<file path="src/rtl/stage_id_redirect_ctrl.sv">
// ID-stage control-flow redirect controller: decodes BRANCH/JAL/JALR, stalls for
// operands, resolves the condition and hands a registered redirect to fetch.
module stage_id_redirect_ctrl #(
  parameter int ADDR_WIDTH = 64,
  parameter int INST_WIDTH = 32
) (
  input  logic                  clk,
  input  logic                  rst,
  input  logic                  id_valid,
  input  logic [INST_WIDTH-1:0] inst,
  input  logic [ADDR_WIDTH-1:0] pc,
  input  logic [ADDR_WIDTH-1:0] bra_addr,
  input  logic [ADDR_WIDTH-1:0] jalr_addr,
  input  logic                  opnd_ready,
  input  logic                  cmp_eq,
  input  logic                  cmp_lt,
  input  logic                  cmp_ltu,
  input  logic                  ex_flush,
  input  logic                  redirect_ready,
  output logic                  redirect_valid,
  output logic [ADDR_WIDTH-1:0] redirect_addr,
  output logic                  id_stall,
  output logic                  id_flush,
  output logic                  addr_misaligned
);

  localparam logic [6:0] OP_BRANCH = 7'b1100011;
  localparam logic [6:0] OP_JAL    = 7'b1101111;
  localparam logic [6:0] OP_JALR   = 7'b1100111;

  typedef enum logic [1:0] {
    IDLE,
    WAIT_OPND,
    REDIRECT
  } state_t;

  state_t                  state_reg, state_next;
  logic                    redirect_valid_reg, redirect_valid_next;
  logic [ADDR_WIDTH-1:0]   redirect_addr_reg, redirect_addr_next;
  logic                    misaligned_reg, misaligned_next;

  logic [6:0]              opcode;
  logic [2:0]              funct3;
  logic                    is_branch;
  logic                    is_jal;
  logic                    is_jalr;
  logic                    is_cf;
  logic                    needs_opnd;
  logic [20:0]             jal_imm;
  logic [ADDR_WIDTH-1:0]   jal_offset;
  logic [ADDR_WIDTH-1:0]   jal_target;
  logic                    branch_taken;
  logic                    cf_taken;
  logic [ADDR_WIDTH-1:0]   cf_target;

  assign opcode     = inst[6:0];
  assign funct3     = inst[14:12];
  assign is_branch  = (opcode == OP_BRANCH);
  assign is_jal     = (opcode == OP_JAL);
  assign is_jalr    = (opcode == OP_JALR);
  assign is_cf      = is_branch | is_jal | is_jalr;
  assign needs_opnd = is_branch | is_jalr;

  // J-type immediate, sign-extended to the full address width; wraps modulo 2^ADDR_WIDTH
  assign jal_imm    = {inst[31], inst[19:12], inst[20], inst[30:21], 1'b0};
  assign jal_offset = {{(ADDR_WIDTH-21){jal_imm[20]}}, jal_imm};
  assign jal_target = pc + jal_offset;

  always_comb begin
    branch_taken = 1'b0;
    case (funct3)
      3'b000:  branch_taken = cmp_eq;
      3'b001:  branch_taken = ~cmp_eq;
      3'b100:  branch_taken = cmp_lt;
      3'b101:  branch_taken = ~cmp_lt;
      3'b110:  branch_taken = cmp_ltu;
      3'b111:  branch_taken = ~cmp_ltu;
      default: branch_taken = 1'b0;
    endcase
  end

  always_comb begin
    cf_taken  = 1'b0;
    cf_target = bra_addr;
    if (is_jal) begin
      cf_taken  = 1'b1;
      cf_target = jal_target;
    end else if (is_jalr) begin
      cf_taken  = 1'b1;
      cf_target = jalr_addr;
    end else if (is_branch) begin
      cf_taken  = branch_taken;
      cf_target = bra_addr;
    end
  end

  always_comb begin
    state_next          = state_reg;
    redirect_valid_next = redirect_valid_reg;
    redirect_addr_next  = redirect_addr_reg;
    misaligned_next     = 1'b0;
    id_stall            = 1'b0;
    id_flush            = 1'b0;

    case (state_reg)
      IDLE, WAIT_OPND: begin
        state_next = IDLE;
        if (id_valid && is_cf) begin
          if (needs_opnd && !opnd_ready) begin
            id_stall   = 1'b1;
            state_next = WAIT_OPND;
          end else if (cf_taken) begin
            // A target with bit1 set is reported instead of redirected
            if (cf_target[1]) begin
              misaligned_next = 1'b1;
            end else begin
              redirect_addr_next  = cf_target;
              redirect_valid_next = 1'b1;
              state_next          = REDIRECT;
            end
          end
        end
      end
      REDIRECT: begin
        id_flush = 1'b1;
        if (redirect_ready) begin
          redirect_valid_next = 1'b0;
          state_next          = IDLE;
        end
      end
      default: begin
        state_next          = IDLE;
        redirect_valid_next = 1'b0;
      end
    endcase

    // A later-stage flush overrides everything, including a pending redirect
    if (ex_flush) begin
      state_next          = IDLE;
      redirect_valid_next = 1'b0;
      redirect_addr_next  = redirect_addr_reg;
      misaligned_next     = 1'b0;
      id_stall            = 1'b0;
    end
  end

  always_ff @(posedge clk) begin
    if (rst) begin
      state_reg          <= IDLE;
      redirect_valid_reg <= 1'b0;
      redirect_addr_reg  <= '0;
      misaligned_reg     <= 1'b0;
    end else begin
      state_reg          <= state_next;
      redirect_valid_reg <= redirect_valid_next;
      redirect_addr_reg  <= redirect_addr_next;
      misaligned_reg     <= misaligned_next;
    end
  end

  assign redirect_valid  = redirect_valid_reg;
  assign redirect_addr   = redirect_addr_reg;
  assign addr_misaligned = misaligned_reg;

endmodule
</file>
<file path="config.mk">
export PLATFORM = ihp-sg13g2
export DESIGN_NAME = stage_id_redirect_ctrl
export DESIGN_NICKNAME = d
export VERILOG_FILES = /design/src/rtl/stage_id_redirect_ctrl.sv
export SDC_FILE = /design/constraint.sdc
export NUM_CORES = 1
export LEC_CHECK = 0
export BUFFER_PORTS_ARGS = -buffer_cell sg13g2_buf_4
export CAP_MARGIN = 0
export CORE_ASPECT_RATIO = 2
export CORE_MARGIN = 20
export CORE_UTILIZATION = 35
export CTS_CLUSTER_DIAMETER = 60
export DETAILED_ROUTE_END_ITERATION = 7
export PLACE_DENSITY = 0.65
export SYNTH_ARGS = -nofsm -noshare
export SYNTH_HDL_FRONTEND = slang
export SYNTH_SLANG_ARGS = --single-unit
</file>
<file path="constraint.sdc">
create_clock -name clk -period 5.95 [get_ports clk]
set_input_delay 0.8925 -clock clk [delete_from_list [all_inputs] [get_ports clk]]
set_output_delay 0.8925 -clock clk [all_outputs]
set_load 0.02 [all_outputs]
</file>
==> flow_metrics.tcl, run 1 <==
set metrics [dict create \
    period_minus_slack_ns 3.44 \
    gp_congestion 0.571 \
    portBuffers 294 \
    drt-pass1-iter-count 5 \
    finalSetupViolations 0 \
    finalHoldViolCount 0 \
    status "finished with violations" \
    cts_max_level 4 \
    path_cells "buf_4 > and2_1 > a21o_1 > a21oi_1 > o21ai_1 > a22oi_1 > a221oi_1 > mux2_1 > a221oi_1 > nand2b_1 > a221oi_1" \
    slowest_delay_ns 0.71 \
    critPathKind "input pin to register" \
    synth_area_mm2 0.0143 \
    switching_share_pct 21.9 \
    fp.dieH_um 326 \
    cp_max_fo 8 \
    via_count 9817 \
    num-nets-final 1777 \
    die_w_um 183 \
    grt_overflow 0 \
    gr-usage-all-layers_pct 11.0 \
    internal_power_mw 1.17 \
    io_pins 301 \
    areaGrowthSynthToFinish_pct 36.5 \
    slew_headroom_pct 68.3 \
    clockBufferDepth 2 \
    fmax_mhz 291 \
    die_area_mm2 0.0596 \
    drc_errors 0 \
    ys_types 35 \
    start_util_pct 35.9 \
    cp_common_cell "a221oi_1" \
    wl_per_cell_um 31.7 \
    stdcell_count 1555 \
    grt_max_degree 17 \
    cpMaxStageDelayCell "a221oi_1" \
    fin_skew_ns 0.00930 \
    power_density_mw_per_mm2 76.9 \
    ant_nets 0 \
    maxCapViolCount 0 \
    power_frac_seq_pct 40.7 \
    syn_inst 1187 \
    pwr-share-clk_pct 39.5 \
    critPathLaunchType "input pin" \
    drive_gt1_share_pct 20.5 \
    clock-sinks 67 \
    cts_made_buffers 17 \
    place_area_mm2 0.0187 \
    violations "max-fanout violations" \
    grt_pass1_wl_um 71700 \
    cts_hold_buf 0 \
    ys_warn_count 1 \
    via_per_inst 6.31 \
    crit_path_end_kind "register" \
    synth-seq-cells 67 \
    comb_power_share_pct 19.8 \
    dp.cells 1525 \
    fill_cells 2609 \
    cts_tree "built" \
    cts_root_buf "buf_16" \
    clk_pin_slew_ns 0.02 \
    drv_fanout 1 \
    drt_iter0_drc 793 \
    core_mm2 0.0399 \
    largest_reg_flops 63 \
    drt-total-wl_um 49300 \
    synthFlopType "dfrbpq_1" \
    p_leak_nw 1360 \
    tightest_slew_ns 0.796 \
    p_sw_mw 0.329 \
    grt_pass1_vias 9506 \
    seq_area_frac_synth_pct 23.0 \
    rows 74 \
    post-route-util_pct 49.0 \
    cts_setup_buffers 0 \
    rsz0062_at_grt "no" \
    synth_area_per_cell_um2 12.0 \
    antenna_found_initial 0 \
    dpl.hpwl_um 43300 \
    rrSetupSlack_ns 3.67 \
    taps 0 \
    required_ns 6.04 \
    slew_violations 0 \
    hp-class "register to register" \
    cts_resized 0 \
    antenna_cells 0 \
    fin_crit_sh_pct 57.8 \
    peakVddDrop_uv 1520 \
    setup-tns-final_ns 0 \
    cp.arrival_ns 3.53 \
    clk_latency_ns 0.22 \
    final_area_mm2 0.0195 \
    power_mw 1.50 \
]
cells by family after synthesis:
kind of cell / share of synthesized area, %
AND/OR/NAND/NOR: 37.4
AO/OA/AOI/OAI: 19.3
buffers and inverters: 8.60
XOR/XNOR: 7.61
flip-flops: 23.0
multiplexers: 4.06
other: 0.102
power by group through the flow:
| stage | combinational (mW) | clock (mW) | sequential [mW] |
|---|---|---|---|
| finish | 0.297 | 0.593 | 0.612 |
| global route | 0.326 | 0.621 | 0.611 |
| CTS | 0.296 | 0.599 | 0.611 |
| detailed placement | 0.295 | 0 | 0.616 |
| global placement | 0.292 | 0 | 0.616 |
| floorplan | 0.162 | 0 | 0.617 |
worst max-delay path, delay by kind of cell:
kind,cells,cell delay (ns)
simple gates,2,0.25
buf+inv,1,0.07
compound gates,7,2.02
mux,1,0.29
cell usage after synthesis (20+ instances only):
cell,n,area (um2)
a22oi_1,24,260
nand4_1,24,261
nand2_1,107,777
o21ai_1,94,853
xnor2_1,45,653
a221oi_1,28,406
a21oi_1,107,971
nor4_1,35,381
buf_1,84,610
nand2b_1,22,200
nor2b_1,25,227
dfrbpq_1,67,3280
nor2_1,124,900
or2_1,26,236
inv_1,28,152
xor2_1,30,435
nand3_1,49,445
and2_1,36,327
nor3_1,77,699
mux2_1,32,581
buf_2,20,181
layer usage:
layer	wire, um	global-route usage, %
Metal5	0	0
Metal2	25100	28.9
Metal3	20800	15.7
Metal4	3440	0.863
layout by cell type, fill, tap and decap left out, drive strengths merged, types with 25 or more instances in the layout:
| cell type | n |
|---|---|
| inv | 41 |
| tiehi | 67 |
| nand3 | 49 |
| and2 | 36 |
| a21oi | 109 |
| o21ai | 94 |
| nand2 | 108 |
| xnor2 | 45 |
| or2 | 26 |
| dfrbpq | 67 |
| nor2b | 25 |
| mux2 | 32 |
| xor2 | 30 |
| nor2 | 124 |
| buf | 409 |
| nor3 | 79 |
| nor4 | 38 |
| a221oi | 28 |
final timing paths:
path,endpoint,start,depth (start not counted)
max,redirect_addr[42]$_SDFFE_PP0P_,pc[1],11
min,redirect_addr[45]$_SDFFE_PP0P_,redirect_addr[45]$_SDFFE_PP0P_,2
max reg2reg,redirect_addr[38]$_SDFFE_PP0P_,state_reg[1]$_SDFFE_PP0P_,10
min reg2reg,redirect_addr[45]$_SDFFE_PP0P_,redirect_addr[45]$_SDFFE_PP0P_,2
per-stage QoR:
| step | setup WS, ns | hold WS [ns] |
|---|---|---|
| 2_1_floorplan | 3.44 | 0.320 |
| 3_3_place_gp | 2.35 | 0.280 |
| 3_5_place_dp | 2.31 | 0.285 |
| 4_1_cts | 2.56 | 0.292 |
| 5_1_grt | 2.34 | 0.312 |
| 6_report | 2.51 | 0.291 |
cell type report:
class / count / area, um2 / area share [%]
clock inverter: 13 / 70.8 / 0.362
sequential: 67 / 3280 / 16.8
multi-input combinational: 970 / 9770 / 50.1
clock buffer: 17 / 771 / 3.95
tie: 68 / 494 / 2.53
inverter: 28 / 152 / 0.781
timing repair buffer: 392 / 4980 / 25.5
Power figures use the tool's default switching activity.
==> inputs of run 2 (changes only) <==
==> constraint.sdc (replaced) <==
create_clock -name clk -period 3.5 [get_ports clk]
set_input_delay 0.525 -clock clk [delete_from_list [all_inputs] [get_ports clk]]
set_output_delay 0.525 -clock clk [all_outputs]
set_load 0.02 [all_outputs]
==> flow_metrics.tcl, run 2 (same netlist as run 1, synthesis figures left out) <==
set metrics [dict create \
    status "finished with violations" \
    violations "max-fanout violations" \
    antenna_found_initial 0 \
    io_pins 301 \
    via_count 9990 \
    clock-sinks 67 \
    p_leak_nw 1380 \
    fmax_mhz 394 \
    clk_latency_ns 0.22 \
    cp_max_fo 8 \
    drc_errors 0 \
    finalHoldViolCount 0 \
    grt_max_degree 17 \
    dpl.hpwl_um 43500 \
    grt_pass1_vias 9437 \
    fp.dieH_um 326 \
    layout_commonest_cell "buf_4" \
    tightest_slew_ns 0.535 \
    period_minus_slack_ns 2.54 \
    antenna_cells 0 \
    cts_root_buf "buf_16" \
    rsz0062_at_grt "no" \
    portBuffers 294 \
    start_util_pct 35.9 \
    cts_tree "built" \
    slew_headroom_pct 78.7 \
    critPathLaunchType "input pin" \
    holdPathStages 2 \
    drive_gt1_share_pct 20.6 \
    power_mw 2.55 \
    rows 74 \
    cts_made_buffers 17 \
    peakVddDrop_uv 2790 \
    rrSetupSlack_ns 1.58 \
    drt-pass1-iter-count 6 \
    drt_iter0_drc 827 \
    grt_pass1_wl_um 71500 \
    num-nets-final 1778 \
    whs_endpoint "redirect_addr[52]$_SDFFE_PP0P_" \
    areaGrowthSynthToFinish_pct 36.6 \
    drv_fanout 1 \
    fin_hold_ws_ns 0.296 \
    regToRegStartpoint "state_reg[1]$_SDFFE_PP0P_" \
    layout_common_cells "buf_4, nor2_1, nand2_1, a21oi_1, buf_1" \
    r2r_end "redirect_addr[30]$_SDFFE_PP0P_" \
    core_mm2 0.0399 \
    die_area_mm2 0.0596 \
    required_ns 3.58 \
    ant_nets 0 \
    slew_violations 0 \
    gr-usage-all-layers_pct 10.9 \
    drt-total-wl_um 49600 \
    wl_per_cell_um 31.9 \
    via_per_inst 6.42 \
    clk_pin_slew_ns 0.02 \
    clockBufferDepth 2 \
    power_density_mw_per_mm2 131 \
    dp_slack_ns 0.759 \
    grt_overflow 0 \
    crit_path_end_kind "register" \
    largest_reg_flops 63 \
    hp-class "register to register" \
    hold_start "redirect_addr[52]$_SDFFE_PP0P_" \
    gp_congestion 0.572 \
    die_w_um 183 \
    setup-tns-final_ns 0 \
    cts_max_level 4 \
    layout_setup_ws_ns 0.960 \
    cts_hold_buf 0 \
    cp.arrival_ns 2.62 \
    cts_setup_buffers 0 \
    final_area_mm2 0.0195 \
    critPathKind "input pin to register" \
    fin_skew_ns 0.00525 \
    maxCapViolCount 0 \
    fin_crit_sh_pct 72.6 \
    r2r_cells 8 \
    cts_resized 0 \
    place_area_mm2 0.0187 \
    taps 0 \
    finalSetupViolations 0 \
]
[run 2: layout make-up]
| cell class | count | area, um2 |
|---|---|---|
| clock buffer | 17 | 771 |
| clock inverter | 13 | 70.8 |
| fill | 2514 | 20300 |
| inverter | 28 | 152 |
| multi-input combinational | 970 | 9770 |
| sequential | 67 | 3280 |
| tie | 68 | 494 |
| timing repair buffer | 393 | 4990 |
[run 2: worst max-delay path by stage]
stage / from / endpoint / slack, ns / depth (start not counted)
after floorplan: pc[1] / redirect_addr[42]$_SDFFE_PP0P_ / 1.36 / 13
after global placement: pc[23] / redirect_addr[44]$_SDFFE_PP0P_ / 0.78 / 11
after detailed placement: inst[5] / redirect_addr[34]$_SDFFE_PP0P_ / 0.76 / 13
after CTS: pc[23] / redirect_addr[44]$_SDFFE_PP0P_ / 0.98 / 11
after global routing: inst[5] / redirect_addr[34]$_SDFFE_PP0P_ / 0.84 / 13
final: inst[5] / redirect_addr[40]$_SDFFE_PP0P_ / 0.96 / 13
[run 2: metal layers]
layer	global-route usage, %	routed length (um)	part of all wire, %	vias to the layer above
Metal1	-	-	-	4890
Metal2	29.1	25100	51	4631
Metal3	15.8	20800	42	469
Metal4	0.409	3720	7.5	0
Metal5	0	0	0	-
[run 2: power by group]
group          total, mW  internal [mW]  switching, mW
sequential          1.04           1.04       0.000443
clock               1.01          0.710          0.294
combinational      0.509          0.241          0.268
[run 2: critical path: stages]
cell and delay [ns]:
buf_4 0.06, nand4_1 0.18, or3_1 0.26, buf_1 0.18, nor3_1 0.15, a21oi_1 0.08
nand3_1 0.09, nand2b_1 0.18, buf_1 0.23, buf_1 0.21, buf_1 0.21, nand2_1 0.09
a221oi_1 0.15
[run 2: through the flow]
| step | util (%) | instances |
|---|---|---|
| after CTS | 49.0 | 1556 |
| after global placement | 46.9 | 1526 |
| after global routing | 49.0 | 1556 |
| final | 49.0 | 1556 |
| after floorplan | - | 1253 |
| after detailed placement | 46.9 | 1526 |
==> inputs of run 3 (changes only) <==
--- a/config.mk
+++ b/config.mk
@@ -12,7 +12,7 @@
 export CORE_UTILIZATION = 35
 export CTS_CLUSTER_DIAMETER = 60
 export DETAILED_ROUTE_END_ITERATION = 7
-export PLACE_DENSITY = 0.65
+export PLACE_DENSITY = 0.68
 export SYNTH_ARGS = -nofsm -noshare
 export SYNTH_HDL_FRONTEND = slang
 export SYNTH_SLANG_ARGS = --single-unit
==> constraint.sdc (replaced) <==
create_clock -name clk -period 2.3 [get_ports clk]
set_input_delay 0.345 -clock clk [delete_from_list [all_inputs] [get_ports clk]]
set_output_delay 0.345 -clock clk [all_outputs]
set_load 0.02 [all_outputs]
==> flow_metrics.tcl, run 3 (same netlist as run 1, synthesis figures left out) <==
set metrics [dict create \
    status "finished with violations" \
    violations "max-fanout violations" \
    clock-sinks 67 \
    cts_max_level 4 \
    rows 74 \
    crit_path_end_kind "register" \
    fp.dieH_um 326 \
    drt-pass1-iter-count 5 \
    finalSetupViolations 0 \
    wl_per_cell_um 30.8 \
    grt_pass1_vias 9649 \
    fill_cells 2495 \
    route.metal3.wl_um 20700 \
    slew_headroom_pct 84.3 \
    wl_metal2_um 25500 \
    clockBufferDepth 2 \
    cp.arrival_ns 2.19 \
    setup-tns-final_ns 0 \
    antenna_found_initial 0 \
    core_mm2 0.0399 \
    fmax_mhz 476 \
    rsz0062_at_grt "no" \
    die_area_mm2 0.0596 \
    power_density_mw_per_mm2 195 \
    io_pins 301 \
    num-nets-final 1842 \
    drt-total-wl_um 49900 \
    maxCapViolCount 0 \
    areaGrowthSynthToFinish_pct 40.1 \
    dpl.hpwl_um 44200 \
    power_mw 3.91 \
    grt_max_degree 17 \
    cts_tree "built" \
    wl_metal4_um 3800 \
    fin_skew_ns 0.00876 \
    layout_common_cells "buf_4, buf_1, nor2_1" \
    finalHoldViolCount 0 \
    hold_start "redirect_addr[38]$_SDFFE_PP0P_" \
    period_minus_slack_ns 2.10 \
    hp-class "register to register" \
    critPathLaunchType "input pin" \
    tightest_slew_ns 0.394 \
    cts_made_buffers 17 \
    largest_reg_flops 63 \
    p_leak_nw 1350 \
    rrSetupSlack_ns 0.50 \
    drv_fanout 1 \
    drc_errors 0 \
    r2r_cells 7 \
    peakVddDrop_uv 14000 \
    via_per_inst 6.17 \
    whs_endpoint "redirect_addr[38]$_SDFFE_PP0P_" \
    r2r_end "redirect_addr[50]$_SDFFE_PP0P_" \
    clk_latency_ns 0.22 \
    grt_overflow 0 \
    gp_congestion 0.564 \
    taps 0 \
    cts_setup_buffers 0 \
    layout_commonest_cell "buf_4" \
    ant_nets 0 \
    holdPathStages 2 \
    portBuffers 294 \
    antenna_cells 0 \
    slew_violations 0 \
    drt_iter0_drc 828 \
    start_util_pct 35.9 \
    die_w_um 183 \
    drive_gt1_share_pct 20.7 \
    via_count 9989 \
    cts_root_buf "buf_16" \
    critPathKind "input pin to register" \
    grt_pass1_wl_um 72200 \
    clk_pin_slew_ns 0.02 \
    regToRegStartpoint "state_reg[1]$_SDFFE_PP0P_" \
    fin_crit_sh_pct 91.4 \
    gr-usage-all-layers_pct 11.0 \
    cts_resized 0 \
    required_ns 2.38 \
    cts_hold_buf 0 \
    cp_max_fo 7 \
]
## run 3: cell types whose count changed in the layout (fill, tap and decap cells not counted), sizes merged
cell / delta
buf: +64
## run 3: per-stage QoR
step           std cells  utilization [%]  cell area, um2  setup WS, ns  hold slack (ns)
2_1_floorplan       1253                -           14800         0.339            0.320
3_3_place_gp        1590             48.1           19200        0.0425            0.283
3_5_place_dp        1590             48.1           19200        0.0299            0.282
4_1_cts             1620             50.3           20000         0.250            0.271
5_1_grt             1620             50.3           20000        0.0718            0.295
6_report            1620             50.3           20000         0.197            0.302
## run 3: worst max-delay path by stage
stage	from	end	slack (ns)	depth (start not counted)
finish	inst[14]	redirect_addr[27]$_SDFFE_PP0P_	0.20	11
detailed placement	inst[14]	redirect_addr[47]$_SDFFE_PP0P_	0.03	11
global placement	inst[14]	redirect_addr[27]$_SDFFE_PP0P_	0.04	11
global route	pc[23]	redirect_addr[44]$_SDFFE_PP0P_	0.07	13
CTS	pc[23]	redirect_addr[44]$_SDFFE_PP0P_	0.25	13
floorplan	pc[1]	redirect_addr[42]$_SDFFE_PP0P_	0.34	13
## run 3: layout make-up
| class | count | area, um2 | area share (%) |
|---|---|---|---|
| sequential | 67 | 3280 | 16.4 |
| tie | 68 | 494 | 2.46 |
| clock inverter | 13 | 70.8 | 0.353 |
| multi-input combinational | 970 | 9770 | 48.8 |
| inverter | 28 | 152 | 0.761 |
| clock buffer | 17 | 771 | 3.85 |
| timing repair buffer | 457 | 5500 | 27.4 |
## run 3: layer usage
layer	part of all wire (%)	track usage (%)	up-vias
Metal3	41	15.8	428
Metal1	-	-	5019
Metal4	7.6	0.662	6
Metal5	0.018	0	-
Metal2	51	29.3	4536
## run 3: critical path: stages
cell,delay (ns)
buf_4,0.09
xor2_1,0.17
nand4_1,0.19
nor3_1,0.26
nor3_1,0.10
a21oi_1,0.24
nand2_2,0.18
a21oi_1,0.15
mux2_1,0.19
o21ai_1,0.18
a21oi_1,0.10
## run 3: power breakdown
| part | internal (mW) | switching (mW) |
|---|---|---|
| clock network | 1.08 | 0.448 |
| logic | 0.383 | 0.412 |
| registers | 1.58 | 0.000677 |
